--- config.mk ---
export PLATFORM = ihp-sg13g2
export DESIGN_NAME = mem_accessor_flat
export DESIGN_NICKNAME = d
export VERILOG_FILES = /design/src/rtl/mem_accessor_if.sv /design/src/rtl/mem_accessor.sv /design/src/flat_wrapper.sv
export SDC_FILE = /design/constraint.sdc
export NUM_CORES = 1
export LEC_CHECK = 0
export ABC_AREA = 1
export BUFFER_PORTS_ARGS = -buffer_cell sg13g2_buf_2
export CAP_MARGIN = 25
export CELL_PAD_IN_SITES_DETAIL_PLACEMENT = 1
export CELL_PAD_IN_SITES_GLOBAL_PLACEMENT = 1
export CORE_MARGIN = 20
export CORE_UTILIZATION = 44
export DETAILED_ROUTE_END_ITERATION = 10
export PLACE_DENSITY_LB_ADDON = 0.1
export RECOVER_POWER = 100
export REMOVE_ABC_BUFFERS = 1
export SLEW_MARGIN = 20
export SYNTH_ARGS = -nofsm -noshare
export SYNTH_HDL_FRONTEND = slang
export SYNTH_SLANG_ARGS = --single-unit
--- constraint.sdc ---
create_clock -name clk -period 2.8 [get_ports clk]
set_input_delay 0.14 -clock clk [delete_from_list [all_inputs] [get_ports clk]]
set_output_delay 0.14 -clock clk [all_outputs]
set_load 0.01 [all_outputs]
--- src/rtl/mem_accessor_if.sv ---
// Record types and the executor/writeback/bus interface of the memory-access stage.
package mem_accessor_pkg;
  typedef struct packed {
    logic [4:0]  rd;
    logic [31:0] rd_data;
    logic [31:0] mem_addr;
    logic [31:0] mem_data;
    logic        is_lb;
    logic        is_lbu;
    logic        is_lh;
    logic        is_lhu;
    logic        is_lw;
    logic        is_sb;
    logic        is_sh;
    logic        is_sw;
  } executor_output;

  typedef struct packed {
    logic [4:0]  rd;
    logic [31:0] rd_data;
    logic        trap;
  } accessor_output;
endpackage

interface mem_accessor_if;
  import mem_accessor_pkg::*;
  logic           executor_valid;
  logic           accessor_ready;
  logic           accessor_valid;
  logic           writeback_ready;
  executor_output in;
  accessor_output out;
  logic           mem_valid;
  logic           mem_ready;
  logic [31:0]    mem_addr;
  logic [31:0]    mem_wdata;
  logic [3:0]     mem_wstrb;
  logic [31:0]    mem_rdata;

  // Accessor side: consumes records, drives the bus.
  modport slave (
    input  executor_valid, writeback_ready, in, mem_ready, mem_rdata,
    output accessor_ready, accessor_valid, out, mem_valid, mem_addr, mem_wdata, mem_wstrb
  );
  // Environment side: executor, writeback and memory.
  modport master (
    output executor_valid, writeback_ready, in, mem_ready, mem_rdata,
    input  accessor_ready, accessor_valid, out, mem_valid, mem_addr, mem_wdata, mem_wstrb
  );
endinterface

--- src/rtl/mem_accessor.sv ---
// Memory-access stage: one record at a time, single-outstanding word bus,
// lane steering, sign extension, alignment trap and bus timeout trap.
module mem_accessor
  import mem_accessor_pkg::*;
#(
  parameter int unsigned TIMEOUT = 255
) (
  input  logic          clk,
  input  logic          reset,
  mem_accessor_if.slave bus
);

  typedef enum logic [1:0] {IDLE, MEM, DONE} state_t;

  state_t         r_state, w_nxt;
  accessor_output r_out;
  logic [31:0]    r_mem_addr, r_wdata, r_cnt;
  logic [3:0]     r_wstrb;
  logic [4:0]     r_rd;
  logic [1:0]     r_off;
  logic           r_lb, r_lbu, r_lh, r_lhu, r_lw;

  logic        w_accept, w_is_load, w_is_mem, w_misal, w_expire, w_ld_any;
  logic [31:0] w_shift, w_ld_data;

  assign w_accept  = bus.executor_valid && (r_state == IDLE);
  assign w_is_load = bus.in.is_lb | bus.in.is_lbu | bus.in.is_lh | bus.in.is_lhu | bus.in.is_lw;
  assign w_is_mem  = w_is_load | bus.in.is_sb | bus.in.is_sh | bus.in.is_sw;
  assign w_misal   = ((bus.in.is_lh | bus.in.is_lhu | bus.in.is_sh) & bus.in.mem_addr[0]) |
                     ((bus.in.is_lw | bus.in.is_sw) & (|bus.in.mem_addr[1:0]));
  // Expiry on the TIMEOUT-th cycle of waiting; a zero TIMEOUT never expires.
  assign w_expire  = (TIMEOUT != 0) && (r_cnt == TIMEOUT - 32'd1);

  // Bring the addressed lane down to bit 0, then extend per access size.
  assign w_shift  = bus.mem_rdata >> {r_off, 3'b000};
  assign w_ld_any = r_lb | r_lbu | r_lh | r_lhu | r_lw;
  always_comb begin
    w_ld_data = w_shift;
    if (r_lb)       w_ld_data = {{24{w_shift[7]}}, w_shift[7:0]};
    else if (r_lbu) w_ld_data = {24'd0, w_shift[7:0]};
    else if (r_lh)  w_ld_data = {{16{w_shift[15]}}, w_shift[15:0]};
    else if (r_lhu) w_ld_data = {16'd0, w_shift[15:0]};
  end

  // State register.
  always_ff @(posedge clk) begin
    if (!reset) r_state <= IDLE;
    else        r_state <= w_nxt;
  end

  // Next-state: bus access only for aligned memory records.
  always_comb begin
    w_nxt = r_state;
    case (r_state)
      IDLE: if (w_accept) w_nxt = (w_is_mem && !w_misal) ? MEM : DONE;
      MEM:  if (bus.mem_ready || w_expire) w_nxt = DONE;
      DONE: if (bus.writeback_ready) w_nxt = IDLE;
      default: w_nxt = IDLE;
    endcase
  end

  // Datapath: latch the record on accept, build the bus request, capture the result.
  always_ff @(posedge clk) begin
    if (!reset) begin
      r_out      <= '0;
      r_mem_addr <= '0;
      r_wdata    <= '0;
      r_wstrb    <= '0;
      r_cnt      <= '0;
      r_rd       <= '0;
      r_off      <= '0;
      {r_lb, r_lbu, r_lh, r_lhu, r_lw} <= '0;
    end else begin
      case (r_state)
        IDLE: if (w_accept) begin
          r_rd  <= bus.in.rd;
          r_off <= bus.in.mem_addr[1:0];
          {r_lb, r_lbu, r_lh, r_lhu, r_lw} <=
            {bus.in.is_lb, bus.in.is_lbu, bus.in.is_lh, bus.in.is_lhu, bus.in.is_lw};
          if (!w_is_mem) begin
            r_out <= '{rd: bus.in.rd, rd_data: bus.in.rd_data, trap: 1'b0};
          end else if (w_misal) begin
            r_out <= '{rd: 5'd0, rd_data: 32'd0, trap: 1'b1};
          end else begin
            r_mem_addr <= {bus.in.mem_addr[31:2], 2'b00};
            r_cnt      <= '0;
            if (bus.in.is_sb) begin
              r_wdata <= {4{bus.in.mem_data[7:0]}};
              r_wstrb <= 4'b0001 << bus.in.mem_addr[1:0];
            end else if (bus.in.is_sh) begin
              r_wdata <= {2{bus.in.mem_data[15:0]}};
              r_wstrb <= 4'b0011 << bus.in.mem_addr[1:0];
            end else if (bus.in.is_sw) begin
              r_wdata <= bus.in.mem_data;
              r_wstrb <= 4'hF;
            end else begin
              r_wdata <= '0;
              r_wstrb <= '0;
            end
          end
        end
        MEM: begin
          // Completion takes priority over a same-cycle expiry.
          if (bus.mem_ready) begin
            if (w_ld_any) r_out <= '{rd: r_rd, rd_data: w_ld_data, trap: 1'b0};
            else          r_out <= '0;
          end else if (w_expire) begin
            r_out <= '{rd: 5'd0, rd_data: 32'd0, trap: 1'b1};
          end else begin
            r_cnt <= r_cnt + 32'd1;
          end
        end
        default: ;
      endcase
    end
  end

  assign bus.accessor_ready = (r_state == IDLE);
  assign bus.accessor_valid = (r_state == DONE);
  assign bus.mem_valid      = (r_state == MEM);
  assign bus.out            = r_out;
  assign bus.mem_addr       = r_mem_addr;
  assign bus.mem_wdata      = r_wdata;
  assign bus.mem_wstrb      = r_wstrb;

endmodule

--- src/flat_wrapper.sv ---
// flat-port wrapper written by rule: the top's interface ports become plain ports
module mem_accessor_flat import mem_accessor_pkg::*;
#(
  parameter int unsigned TIMEOUT = 255
)
  (clk, reset, bus_executor_valid, bus_writeback_ready, bus_in, bus_mem_ready, bus_mem_rdata, bus_accessor_ready, bus_accessor_valid, bus_out, bus_mem_valid, bus_mem_addr, bus_mem_wdata, bus_mem_wstrb);
  mem_accessor_if bus_i ();
  input  logic clk;
  input  logic reset;
  input wire logic [$bits(bus_i.executor_valid)-1:0] bus_executor_valid;
  input wire logic [$bits(bus_i.writeback_ready)-1:0] bus_writeback_ready;
  input wire logic [$bits(bus_i.in)-1:0] bus_in;
  input wire logic [$bits(bus_i.mem_ready)-1:0] bus_mem_ready;
  input wire logic [$bits(bus_i.mem_rdata)-1:0] bus_mem_rdata;
  output wire logic [$bits(bus_i.accessor_ready)-1:0] bus_accessor_ready;
  output wire logic [$bits(bus_i.accessor_valid)-1:0] bus_accessor_valid;
  output wire logic [$bits(bus_i.out)-1:0] bus_out;
  output wire logic [$bits(bus_i.mem_valid)-1:0] bus_mem_valid;
  output wire logic [$bits(bus_i.mem_addr)-1:0] bus_mem_addr;
  output wire logic [$bits(bus_i.mem_wdata)-1:0] bus_mem_wdata;
  output wire logic [$bits(bus_i.mem_wstrb)-1:0] bus_mem_wstrb;
  assign bus_i.executor_valid = bus_executor_valid;
  assign bus_i.writeback_ready = bus_writeback_ready;
  assign bus_i.in = bus_in;
  assign bus_i.mem_ready = bus_mem_ready;
  assign bus_i.mem_rdata = bus_mem_rdata;
  assign bus_accessor_ready = bus_i.accessor_ready;
  assign bus_accessor_valid = bus_i.accessor_valid;
  assign bus_out = bus_i.out;
  assign bus_mem_valid = bus_i.mem_valid;
  assign bus_mem_addr = bus_i.mem_addr;
  assign bus_mem_wdata = bus_i.mem_wdata;
  assign bus_mem_wstrb = bus_i.mem_wstrb;
  mem_accessor #(.TIMEOUT(TIMEOUT)) u_core (.clk(clk), .reset(reset), .bus(bus_i));
endmodule
Word-level counts from Yosys, hierarchy flattened --
Cells that the tools add are included.
Storage, ports and cells: output and inout bits 109, logic and storage cells 89, bits in registers 150, input port bits 146
Operators by class: equal/unequal tests 12, shift operators 3, add/subtract/negate cells 1, bitwise gates (word level) 18, reduce and logical (&&, ||, !) cells 12, muxes and demuxes 28
Operators with widths (number):
- $mux W32 | 12
- $mux W38 | 6
- $pmux W38 S2 | 1
- $pmux W32 S2 | 1
- $add A32 B1 Y32 const B | 1
- $eq A32 B8 Y1 const B | 1
- $shr A32 B5 Y32 | 1
- $or A1 B1 Y1 | 15
- $mux W4 | 3
- $mux W2 | 4
- $ne A2 B2 Y1 const B | 4
- $reduce_and A4 Y1 | 2
- $ne A2 B1 Y1 const B | 3
- $pmux W2 S3 | 1
- $reduce_and A6 Y1 | 1
- $shl A1 B2 Y4 const A | 1
- $shl A2 B2 Y4 const A | 1
- $ne A3 B2 Y1 const B | 1
- $ne A3 B3 Y1 const B | 1
- $reduce_and A3 Y1 | 1
- $and A1 B1 Y1 | 2
- $eq A2 B1 Y1 const B | 1
- $eq A2 B2 Y1 const B | 1
- $logic_and A1 B1 Y1 | 2
- other kinds (7) | 7

Logic depth before layout (Yosys ltp) --
Gate-level depths: netlist of run 1.
word-level depth 11, gate-level depth with buffers 14, mapped depth without buffers 14

Worst setup path before layout of run 1 --
No wires, ideal clock.
path kind register to register, start reg u_core.r_state[1], end reg u_core.r_cnt[31], arrival time 1.187 ns, path buffers 2, stages on the path, launching flop included 13, setup time 0.119 ns, data required time 2.681 ns, setup slack 1.494 ns, clock period less this slack 1.306 ns, path through dfrbpq_1 nor2_2 nand2_1 buf_4 inv_1 nand3_1 buf_4 nand2_2 nand3_1 nor3_2 nand2_2 nand2_1 nor2b_2
On the way: cells in the longest elaborated chain, start to end 4, elaborated cells on any way between the ends 11, classes of those cells eq/ne (6); mux (1); reduce/logical (4)
RTL lines:
- from (decl) | line mem_accessor.sv:15 | state_t r_state, w_nxt;
- from (signal assigned) | line mem_accessor.sv:48 | else r_state <= w_nxt;
- $logic_not A2 Y1 *
- named net bus_accessor_ready | line flat_wrapper.sv:15 | output wire logic [$bits(bus_i.accessor_ready)-1:0] bus_accessor_ready;
- $logic_and A1 B1 Y1 | line mem_accessor.sv:26 | assign w_accept = bus.executor_valid && (r_state == IDLE);
- $ne A2 B1 Y1 (no source line)
- $reduce_and A6 Y1 (no source line)
- to (signal assigned) | line mem_accessor.sv:110 | r_cnt <= r_cnt + 32'd1;
- to (decl) | line mem_accessor.sv:17 | logic [31:0] r_mem_addr, r_wdata, r_cnt;
The timed path passes the listed nets; every way through them passes the cells marked *. A chain may end at the register's enable or synchronous reset.

Final worst setup path of run 1 --
start reg u_core.r_cnt[27], end reg u_core.r_out (netlist bit u_core.bus.out[16])
On the way: cells in the longest elaborated chain, start to end 3
RTL lines:
- $eq A32 B8 Y1 | line mem_accessor.sv:32 | assign w_expire = (TIMEOUT != 0) && (r_cnt == TIMEOUT - 32'd1);
- $ne A3 B2 Y1 (no source line)
- $reduce_and A4 Y1 (no source line)
- to (signal assigned) | line mem_accessor.sv:81 | r_out <= '{rd: bus.in.rd, rd_data: bus.in.rd_data, trap: 1'b0};
- to (signal assigned) | line mem_accessor.sv:83 | r_out <= '{rd: 5'd0, rd_data: 32'd0, trap: 1'b1};
- to (signal assigned) | line mem_accessor.sv:105 | if (w_ld_any) r_out <= '{rd: r_rd, rd_data: w_ld_data, trap: 1'b0};
- to (decl) | line mem_accessor.sv:16 | accessor_output r_out;
Every way passes these cells.

==> results.txt, run 1 <==
----------------------------------------------------
[Outcome]
  Run status ... complete, but fails checks
  Violated checks ... max-fanout violations

[Critical path]
  Largest driver fanout on the critical path ... 8
  Cell repeated most along the worst path ... sg13g2_nand2_1
  Endpoint required time on the critical path ... a little over 3 ns
  Cell family with most CP delay ... buffers and inverters
  Slowest stage cell, crit path ... sg13g2_dlygate4sd3_1
  Count of buffer and inverter cells on the critical path ... 5
  Delay contributed by the slowest stage of the critical path ... 0.38 ns
  Critical path class ... reg -> reg
  CP Capture Type ... register
  WP data arrival ... 2.37 ns
  CP cell instances ... inv_1, nand2_1, nor2_1, nand2_1, nor2_1, nand2_1, a22oi_1, nand2_1, inv_1, buf_1, buf_1, o21ai_1, a21oi_1, dlygate4sd3_1
  CP Launch Type ... register

[Power and ir drop]
  P_leak ... 684 nW
  Part of the total power dissipated in combinational logic ... 0.118
  Sw Pwr ... 0.00134 W
  Clock network fraction of total power ... 0.393
  Power after layout ... roughly 0.0064 W
  Internal power ... 0.00509 W
  Maximum VDD drop ... 9870 uV
  Sequential group share of total power ... 0.489
  Switching power share of the total ... 0.209
  Pwr Density ... 312 nW/um^2

[Clock network]
  Post-CTS setup repair buffer count ... 0
  Number of clock sinks ... 150
  Cts hold-fix bufs ... 74
  Clock-pin transition on the worst setup and hold timing paths ... 0.03 ns
  Root Driver ... sg13g2_buf_8
  Longest Clk Path Bufs ... 3
  Number of buffers created by CTS ... 49
  Clock insertion delay at the later pin of the skew report ... 0.38 ns
  Number of instances resized during post-cts repair ... 0
  H-tree lvl count ... 5
  CTS tree ... done

[Place]
  Count of input and output buffers ... approximately 250
  Placed wire-length estimate after detailed placement ... 33000 um
  Final GP Congestion ... 0.538
  Post-detailed-placement cell area ... 18100 um^2
  Cell count after placement ... 1436

[Timing]
  Worst slew pin tran ... 0.441 ns
  Peak clock frequency supported by timing ... 474 MHz
  Final critical path time including I/O delays and setup ... ~2.1 ns
  Max-slew headroom at the worst pin ... 0.824
  Final setup vio count ... 0
  Count of final max-slew check failures ... 0
  Max-fanout violation count ... 1
  Fin Clk Skew ... ~0.016 ns
  Part of the cycle the worst path needs ... 0.754
  Unrepaired setup endpoints after global routing ... no
  Number of hold-slack violations in the final timing report ... 0

[Detailed routing]
  Sum of routed wire segments on Metal2 ... 25600 um
  Metal3 wire len ... 19700 um
  Routed Metal4 length ... 2480 um
  Detailed Route Iter0 Violations ... 493
  Vias per std cell ... 5.81
  Sum of routed wire length over all layers ... 47900 um
  Wirelength per Cell ... between 30 and 40 um
  1st-pass router iterations ... 5
  Number of vias after detailed routing ... 9114
  Post-detailed-route count of antenna-violating nets ... 0
  Remaining routing DRC violations ... 0

[Yosys]
  Count of distinct cell types in the synthesized netlist ... 31
  Post-Synthesis Cell Area ... 14600 um^2
  Commonest cells post-synth ... sg13g2_o21ai_1 (162), sg13g2_dfrbpq_1 (150), sg13g2_a21oi_1 (142)
  Cell taking the most area after synthesis ... sg13g2_dfrbpq_1
  Per-instance average area after synthesis ... 14.5 um^2
  Part of the Yosys area used for sequential elements ... 0.503
  Gate count of the mapped netlist ... 1005
  Most frequently used flop master after synthesis ... sg13g2_dfrbpq_1
  Number of warnings printed during yosys synthesis ... 1
  Most common cell in the netlist ... sg13g2_o21ai_1
  Area share of the leading cell type in the synthesized netlist ... 0.503
  Largest cells by area after synthesis ... sg13g2_dfrbpq_1 (50%), sg13g2_o21ai_1 (10%), sg13g2_a21oi_1 (8.8%)
  Synthesized flop and latch total ... 150

[Die]
  Row count ... 47
  Floorplan die area ... around 49000 um^2
  Initial cell density of the core ... 0.452
  Well tap count ... 0
  Top-level I/O count ... between 200 and 300
  Area of the core ... 32300 um^2
  Height of the die ... around 220 um
  Die width ... ~220 um

[Global route]
  First-pass GRT wire length ... a little over 70000 um
  Antenna violations before repair ... 0
  Number of global-route vias before repair ... approximately 9500
  Largest net degree at the start of global routing ... 17
  Metal2 capacity usage during global routing ... 0.330
  Aggregate global-route resource usage ... 0.127
  GR Overflow Total ... 0
  Metal3 track demand over resource ... 0.186
  Metal4 layer usage reported by global route ... 0.00791
  Peak-usage layer in the global routing report ... Metal2

[Finish]
  End-of-flow core utilization ... 0.639
  Final non-filler cell total ... 1569
  Number of antenna repair diodes ... 0
  Finished Cell Area ... 20600 um^2
  Fraction of final layout cells with drive strength greater than 1 ... 0.129
  Number of nets in the final layout ... 1707
  Synthesis-to-layout area growth ... 41.2%

[Flow run]
  Number of max-cap violations ... 0

[Min path]
  Min-Delay Path Class ... in -> reg

----------------------------------------------------
[power groups by stage]
stage               sequential [W]  clock [W]  combinational [W]
floorplan                  0.00318          0           0.000307
global placement           0.00316          0           0.000659
detailed placement         0.00316          0           0.000673
CTS                        0.00314    0.00250           0.000751
global route               0.00315    0.00264           0.000836
finish                     0.00314    0.00253           0.000760
[cells by family after synthesis]
family	after synthesis	share of synthesized area
buffers and inverters	182	0.0837
muxes	14	0.0174
and+or+nand+nor	294	0.162
AOI/OAI and AO/OA	363	0.233
DFF	150	0.503
other	2	0.000993
[registers in the layout (all words and copies together) (netlist names)]
| register | count |
|---|---|
| u_core.bus.mem_wstrb | 4 |
| u_core.r_off | 2 |
| u_core.r_rd | 5 |
| u_core.bus.mem_wdata | 32 |
| u_core.r_lw | 1 |
| u_core.r_cnt | 32 |
| u_core.r_lbu | 1 |
| u_core.r_lhu | 1 |
| u_core.r_state | 2 |
| u_core.bus.mem_addr | 30 |
| u_core.bus.out | 38 |
| u_core.r_lh | 1 |
| u_core.r_lb | 1 |
[layout make-up]
cell class / count / area (um^2)
fillers: 2283 / 11700
flip-flops and latches: 150 / 7350
multi-input cells: 671 / 5990
repair buffers: 427 / 4030
clock buffers: 49 / 1500
tie cells: 152 / 1100
inverters: 110 / 610
clock inverters: 10 / 54.4
[per-stage QoR]
stage,TNS (ns),hold slack (ns),worst slack [ns]
floorplan,-58.22,0.227,-0.974
global placement,0,0.275,0.847
detailed placement,0,0.278,0.750
CTS,0,0.0130,0.804
global route,0,0.00480,0.479
finish,0,0.0191,0.690
[metal layers]
metal | part of all wire | vias to the layer above
Metal3 | 0.41 | 266
Metal2 | 0.53 | 4362
Metal4 | 0.052 | 14
Metal1 | - | 4472
Metal5 | 0.0029 | -
[tightest hold or removal path: stages]
cell            delay (ns)
sg13g2_buf_2          0.08
sg13g2_a21oi_1        0.09
sg13g2_nor3_1         0.04
[cells in the final DEF, fill, tap and decap left out, drive strengths merged]
cell / n
nand2b: 12
nor2: 69
tielo: 2
a21oi: 142
nand2: 141
nor2b: 21
and3: 1
inv: 120
nand3: 11
a21o: 1
dfrbpq: 150
mux2: 14
nor3: 30
a221oi: 3
and2: 3
buf: 402
dlygate4sd3: 74
nor4: 3
a22oi: 55
o21ai: 162
tiehi: 150
nand4: 3
[worst paths after layout]
check / startpoint / endpoint / slack [ns] / cells after the start
max: u_core.r_cnt[27]$_SDFFE_PN0P_ / u_core.bus.out[16]$_SDFFE_PN0P_ / 0.69 / 14
min reg2reg: u_core.r_lhu$_SDFFE_PN0P_ / u_core.r_lhu$_SDFFE_PN0P_ / 0.29 / 2
max reg2reg: u_core.r_cnt[27]$_SDFFE_PN0P_ / u_core.bus.out[16]$_SDFFE_PN0P_ / 0.69 / 14
min: bus_in[14] / u_core.bus.mem_wdata[6]$_SDFFE_PN0P_ / 0.02 / 3
Power figures use the tool's default switching activity.
==> run 2: changes to the inputs <==
--- a/config.mk
+++ b/config.mk
@@ -11,7 +11,7 @@
 export CELL_PAD_IN_SITES_DETAIL_PLACEMENT = 1
 export CELL_PAD_IN_SITES_GLOBAL_PLACEMENT = 1
 export CORE_MARGIN = 20
-export CORE_UTILIZATION = 44
+export CORE_UTILIZATION = 41
 export DETAILED_ROUTE_END_ITERATION = 10
 export PLACE_DENSITY_LB_ADDON = 0.1
 export RECOVER_POWER = 100
==> constraint.sdc (replaced) <==
create_clock -name clk -period 2.2 [get_ports clk]
set_input_delay 0.11 -clock clk [delete_from_list [all_inputs] [get_ports clk]]
set_output_delay 0.11 -clock clk [all_outputs]
set_load 0.01 [all_outputs]
==> run 2 against run 1 <==
The flow still finishes with violations (max-fanout violations). Register-to-register slack worse by 0.37 ns. Total power up 26%. Via count down 4.9%. Die area up 6.0%. Critical endpoint is now u_core.bus.mem_addr[18]$_SDFFE_PN0P_. Largest power group unchanged.
==> results.txt, run 2 (synthesis gave the netlist of run 1 again) <==
----------------------------------------------------
[Clock network]
  Root Driver ... sg13g2_buf_8
  Number of clock sinks ... 150 (unchanged)
  CTS tree ... done
  Number of buffers created by CTS ... 49 (unchanged)
  Clock insertion delay at the later pin of the skew report ... 0.37 ns (about the same)
  H-tree lvl count ... 5 (unchanged)
  Clock-pin transition on the worst setup and hold timing paths ... 0.03 ns (about the same)
  Longest Clk Path Bufs ... 3 (unchanged)
  Number of instances resized during post-cts repair ... 0 (unchanged)

[Detailed routing]
  Remaining routing DRC violations ... 0 (unchanged)
  Detailed Route Iter0 Violations ... 498 (+1.0%)
  Number of vias after detailed routing ... 8665 (-4.9%)
  Wirelength per Cell ... 28.5 um (-6.6%)
  Vias per std cell ... 5.49 (-5.5%)
  Sum of routed wire length over all layers ... 45000 um (-6.0%)
  1st-pass router iterations ... 5 (unchanged)
  Post-detailed-route count of antenna-violating nets ... 0 (unchanged)

[Die]
  Height of the die ... 229 um (+2.9%)
  Row count ... 49 (+4.3%)
  Floorplan die area ... 52400 um^2 (+6.0%)
  Area of the core ... 34900 um^2 (+8.1%)
  Top-level I/O count ... 255 (unchanged)
  Well tap count ... 0 (unchanged)
  Die width ... 229 um (+2.9%)
  Initial cell density of the core ... 0.418 (-0.0339)

[Global route]
  Peak-usage layer in the global routing report ... Metal2
  Metal4 layer usage reported by global route ... 0.00345 (-0.00445)
  Number of global-route vias before repair ... 9244 (-2.3%)
  GR Overflow Total ... 0 (unchanged)
  Metal3 track demand over resource ... 0.168 (-0.0177)
  Antenna violations before repair ... 0 (unchanged)
  Metal2 capacity usage during global routing ... 0.288 (-0.0417)
  First-pass GRT wire length ... 66900 um (-5.0%)
  Aggregate global-route resource usage ... 0.112 (-0.0153)
  Largest net degree at the start of global routing ... 17 (unchanged)

[Critical path]
  CP Launch Type ... primary input
  Slowest stage cell, crit path ... sg13g2_dlygate4sd3_1
  CP cell instances ... dlygate4sd3_1, buf_1, nand2b_1, nor2_1, nand3_1, nand3_1, buf_1, buf_1, buf_1, o21ai_1, dlygate4sd3_1, a21oi_1
  WP data arrival ... 2.12 ns (-0.25 ns)
  Critical path class ... in -> reg
  Delay contributed by the slowest stage of the critical path ... 0.40 ns (+0.02 ns)
  Cell repeated most along the worst path ... sg13g2_buf_1
  CP Capture Type ... register
  Endpoint required time on the critical path ... 2.44 ns (-0.62 ns)
  Largest driver fanout on the critical path ... 8 (unchanged)
  Flop-to-flop setup slack ... 0.32 ns (-0.37 ns)

[Finish]
  Fill cell count ... 2485 (+8.8%)
  Most common cell after layout, fill and taps aside ... sg13g2_buf_1
  Fraction of final layout cells with drive strength greater than 1 ... 0.128 (-0.000815)
  Number of nets in the final layout ... 1717 (+0.59%)
  Synthesis-to-layout area growth ... 42.1%
  Finished Cell Area ... 20800 um^2 (+0.64%)
  Multi-input gate area in the final layout ... 5980 um^2 (-0.18%)
  Leading cell types in the layout, fill and taps excluded ... sg13g2_buf_1 (210), sg13g2_o21ai_1 (162), sg13g2_dfrbpq_1 (150), sg13g2_tiehi (150), sg13g2_buf_2 (145)
  Number of antenna repair diodes ... 0 (unchanged)
  Flip-flop count of the largest register after layout ... 38 (unchanged)
  Register area ... 7350 um^2 (unchanged)
  End-of-flow core utilization ... 0.595 (-0.0441)

[Place]
  Post-detailed-placement cell area ... 18100 um^2 (+0.13%)
  Final GP Congestion ... 0.537 (-0.24%)
  Count of input and output buffers ... 252 (unchanged)
  Placed wire-length estimate after detailed placement ... 33500 um (+1.6%)

[Outcome]
  Violated checks ... max-fanout violations
  Run status ... complete, but fails checks

[Power and ir drop]
  Pwr Density ... 390 nW/um^2 (+25%)
  P_leak ... 847 nW (+24%)
  Power after layout ... 0.00811 W (+26%)
  Maximum VDD drop ... 8020 uV (-19%)

[Flow run]
  Number of max-cap violations ... 0 (unchanged)

[Timing]
  Final critical path time including I/O delays and setup ... 1.88 ns
  Max-slew headroom at the worst pin ... 0.869 (+0.0452)
  Count of final max-slew check failures ... 0 (unchanged)
  Max-fanout violation count ... 1 (unchanged)
  Fin Clk Skew ... 0.00894 ns (-0.00674 ns)
  Peak clock frequency supported by timing ... 531 MHz
  Number of hold-slack violations in the final timing report ... 0 (unchanged)
  Part of the cycle the worst path needs ... 0.856
  Final setup vio count ... 0 (unchanged)
  Unrepaired setup endpoints after global routing ... no
  Worst slew pin tran ... 0.328 ns (-0.113 ns)

[Min path]
  Min-Delay Path Class ... in -> reg

----------------------------------------------------
==> run 2: worst max-delay path, delay by kind of cell <==
kind                   cells  cell delay [ns]
and+or+nand+nor            4             0.37
AOI/OAI and AO/OA          2             0.18
buffers and inverters      6             1.47
==> run 2: layout make-up <==
type | instances | area share
tie | 152 | 0.0531
inverter | 110 | 0.0292
clock inverter | 10 | 0.00262
timing repair buffer | 437 | 0.201
multi-input combinational | 671 | 0.288
clock buffer | 49 | 0.0724
sequential | 150 | 0.354
==> run 2: final timing paths <==
check | end | cells past startpoint | start
worst max-delay path | u_core.bus.mem_addr[18]$_SDFFE_PN0P_ | 12 | bus_in[7]
worst max register to register | u_core.bus.mem_addr[18]$_SDFFE_PN0P_ | 10 | u_core.r_state[1]$_SDFFE_PN0P_
worst min-delay path | u_core.r_lhu$_SDFFE_PN0P_ | 3 | bus_in[4]
worst min register to register | u_core.bus.mem_wdata[13]$_SDFFE_PN0P_ | 2 | u_core.bus.mem_wdata[13]$_SDFFE_PN0P_
==> run 2: per-layer routing <==
metal / vias to the layer above / wire length, um / part of all wire
Metal1: 4493 / - / -
Metal2: 4005 / 24600 / 0.55
Metal3: 165 / 19100 / 0.42
Metal4: 2 / 1330 / 0.029
Metal5: - / 24 / 0.00053
==> run 2: report_power, final <==
part / total [W] / internal [W] / switching, W
clock network: 0.00316 / 0.00217 / 0.000993
registers: 0.00400 / 0.00393 / 0.0000670
logic: 0.000947 / 0.000383 / 0.000564
==> run 2: repair_timing <==
item | CTS | global route
hold buffers | 80 | 2
setup buffers | 0 | 0
hold endpoints to repair | 89 | 2
==> run 2: through the flow <==
step / hold WS, ns / instances / TNS [ns] / setup slack, ns
floorplan: 0.197 / 1083 / -117.62 / -1.57
global placement: 0.275 / 1438 / 0 / 0.489
detailed placement: 0.279 / 1438 / 0 / 0.396
CTS: 0.0000383 / 1577 / 0 / 0.313
global route: -0.0000419 / 1579 / 0 / 0.193
finish: 0.00930 / 1579 / 0 / 0.317
==> run 3: changes to the inputs <==
--- a/config.mk
+++ b/config.mk
@@ -13,7 +13,8 @@
 export CORE_MARGIN = 20
 export CORE_UTILIZATION = 41
 export DETAILED_ROUTE_END_ITERATION = 10
-export PLACE_DENSITY_LB_ADDON = 0.1
+export HOLD_SLACK_MARGIN = 0.08
+export PLACE_DENSITY_LB_ADDON = 0.3
 export RECOVER_POWER = 100
 export REMOVE_ABC_BUFFERS = 1
 export SLEW_MARGIN = 20
==> run 3 against run 2 <==
The run still ends with max-fanout violations unresolved. Clock skew rose by 0.00083 ns. Combinational power rose by 9.8%. Via count rose by 8.3%. Sequential power barely moved. Clock power rose by 3%. Critical endpoint is now u_core.bus.mem_wdata[31]$_SDFFE_PN0P_. Highest routed layer unchanged.
==> results.txt, run 3 (synthesis gave the netlist of run 1 again) <==
----------------------------------------------------
[Clock network]
  Number of buffers created by CTS ... 49 (unchanged)
  CTS tree ... done
  Number of clock sinks ... 150 (unchanged)
  Clock insertion delay at the later pin of the skew report ... 0.38 ns (about the same)
  Longest Clk Path Bufs ... 3 (unchanged)
  Root Driver ... sg13g2_buf_8
  H-tree lvl count ... 5 (unchanged)
  Clock-pin transition on the worst setup and hold timing paths ... 0.03 ns (about the same)
  Number of instances resized during post-cts repair ... 0 (unchanged)

[Timing]
  Part of the cycle the worst path needs ... 0.904 (+0.0478)
  Peak clock frequency supported by timing ... 503 MHz (-5.3%)
  Number of hold-slack violations in the final timing report ... 0 (unchanged)
  Max-fanout violation count ... 1 (unchanged)
  Fin Clk Skew ... 0.00977 ns (+0.000831 ns)
  Final setup vio count ... 0 (unchanged)
  Final critical path time including I/O delays and setup ... 1.99 ns (+0.105 ns)
  Max-slew headroom at the worst pin ... 0.853 (-0.0162)
  Total negative slack for setup checks ... 0 ns (unchanged)
  Count of final max-slew check failures ... 0 (unchanged)
  Worst slew pin tran ... 0.368 ns (+0.0407 ns)
  Unrepaired setup endpoints after global routing ... no
  Final setup margin ... 0.211 ns (-0.105 ns)

[Detailed routing]
  Sum of routed wire segments on Metal2 ... 27600 um (+12%)
  Metal3 wire len ... 20000 um (+4.4%)
  Post-detailed-route count of antenna-violating nets ... 0 (unchanged)
  Number of vias after detailed routing ... 9388 (+8.3%)
  Sum of routed wire length over all layers ... 50500 um (+12%)
  Remaining routing DRC violations ... 0 (unchanged)
  Routed Metal4 length ... 2890 um (+120%)
  1st-pass router iterations ... 5 (unchanged)
  Wirelength per Cell ... 31.3 um (+9.7%)
  Detailed Route Iter0 Violations ... 569 (+14%)
  Vias per std cell ... 5.82 (+6.1%)

[Place]
  Count of input and output buffers ... 252 (unchanged)
  Setup WS pre-CTS ... 0.434 ns (+0.0384 ns)
  Placed wire-length estimate after detailed placement ... 33200 um (-0.87%)
  Post-detailed-placement cell area ... 18100 um^2 (about the same)
  Final GP Congestion ... 0.515 (-4.2%)

[Min path]
  Min-Delay Path Class ... in -> reg
  Worst min-delay path startpoint ... bus_in[22]
  Cells on Worst Hold Path ... 5 (+2)

[Finish]
  Leading cell types in the layout, fill and taps excluded ... sg13g2_buf_1 (205), sg13g2_o21ai_1 (162), sg13g2_dfrbpq_1 (150), sg13g2_tiehi (150), sg13g2_buf_2 (148)
  Number of nets in the final layout ... 1751 (+2.0%)
  Flip-flop count of the largest register after layout ... 38 (unchanged)
  Number of antenna repair diodes ... 0 (unchanged)
  Synthesis-to-layout area growth ... 46.3%
  Fraction of final layout cells with drive strength greater than 1 ... 0.131 (+0.00288)
  Most common cell after layout, fill and taps aside ... sg13g2_buf_1
  Finished Cell Area ... 21400 um^2 (+2.9%)

[Critical path]
  WP data arrival ... 2.22 ns (+0.10 ns)
  Worst reg2reg path depth ... 10 (unchanged)
  Critical path class ... reg -> reg
  CP Capture Type ... register
  Endpoint required time on the critical path ... 2.44 ns (about the same)
  Largest driver fanout on the critical path ... 8 (unchanged)
  Worst reg2reg endpoint ... u_core.bus.mem_wdata[31]$_SDFFE_PN0P_
  Critical path startpoint ... u_core.r_state[1]$_SDFFE_PN0P_
  Flop-to-flop setup slack ... 0.21 ns (-0.11 ns)
  Worst r2r src ... u_core.r_state[1]$_SDFFE_PN0P_
  Capturing element of the worst setup path ... u_core.bus.mem_wdata[31]$_SDFFE_PN0P_
  CP Launch Type ... register

[Die]
  Area of the core ... 34900 um^2 (unchanged)
  Top-level I/O count ... 255 (unchanged)
  Row count ... 49 (unchanged)
  Floorplan die area ... 52400 um^2 (unchanged)
  Well tap count ... 0 (unchanged)
  Die width ... 229 um (unchanged)
  Initial cell density of the core ... 0.418 (unchanged)
  Height of the die ... 229 um (unchanged)

[Global route]
  Aggregate global-route resource usage ... 0.126 (+0.0142)
  Antenna violations before repair ... 0 (unchanged)
  Number of global-route vias before repair ... 9794 (+5.9%)
  Largest net degree at the start of global routing ... 17 (unchanged)
  First-pass GRT wire length ... 74500 um (+11%)
  GR Overflow Total ... 0 (unchanged)

[Power and ir drop]
  Maximum VDD drop ... 15700 uV (+95%)
  P_leak ... 813 nW (-4.1%)
  Pwr Density ... 388 nW/um^2 (-0.67%)

[Outcome]
  Run status ... complete, but fails checks
  Violated checks ... max-fanout violations

[Flow run]
  Number of max-cap violations ... 0 (unchanged)

----------------------------------------------------
## run 3: where the power goes
part           switching [W]  total (W)  internal [W]
registers          0.0000743    0.00400       0.00393
logic               0.000616    0.00104      0.000426
clock network        0.00107    0.00324       0.00217
total                0.00176    0.00829       0.00653
## run 3: repair_timing
item                      in CTS  in global routing
hold buffers                 118                  0
hold endpoints to repair     113                  0
setup buffers                  0                  0
## run 3: metrics by stage
stage               power [W]  hold slack (ns)  utilization  cells
finish                0.00829            0.110        0.612   1613
global route          0.00853            0.107        0.612   1613
CTS                   0.00821           0.0832        0.619   1613
detailed placement    0.00489            0.278        0.519   1436
global placement      0.00487            0.274        0.519   1436
floorplan             0.00444            0.197            -   1083
## run 3: critical path, stage by stage (launching register included)
cell	delay (ns)
sg13g2_dfrbpq_1	0.20
sg13g2_nor2_1	0.15
sg13g2_nand2_1	0.20
sg13g2_inv_1	0.06
sg13g2_nand3_1	0.32
sg13g2_inv_4	0.12
sg13g2_buf_1	0.19
sg13g2_buf_1	0.19
sg13g2_buf_1	0.20
sg13g2_o21ai_1	0.10
sg13g2_a21oi_1	0.11
## run 3: how the worst min path moves through the flow
stage	slack (ns)	endpoint
global placement	0.27	u_core.bus.mem_wdata[11]$_SDFFE_PN0P_
global route	0.11	u_core.bus.mem_wdata[14]$_SDFFE_PN0P_
finish	0.11	u_core.bus.mem_wdata[14]$_SDFFE_PN0P_
detailed placement	0.28	u_core.bus.mem_addr[31]$_SDFFE_PN0P_
floorplan	0.20	u_core.bus.mem_addr[10]$_SDFFE_PN0P_
CTS	0.08	u_core.bus.mem_wdata[10]$_SDFFE_PN0P_
## run 3: area by class of cell
| type | count | area, um^2 |
|---|---|---|
| fill | 2470 | 13600 |
| timing repair buffer | 471 | 4760 |
| clock inverter | 10 | 54.4 |
| sequential | 150 | 7350 |
| inverter | 110 | 615 |
| tie | 152 | 1100 |
| clock buffer | 49 | 1500 |
| multi-input combinational | 671 | 6000 |
## run 3: routing by layer
layer / part of all wire / global-route usage / up-vias
Metal1: - / - / 4566
Metal2: 0.55 / 0.337 / 4503
Metal3: 0.40 / 0.172 / 317
Metal4: 0.057 / 0.0140 / 2
Metal5: 0.000040 / 0 / -
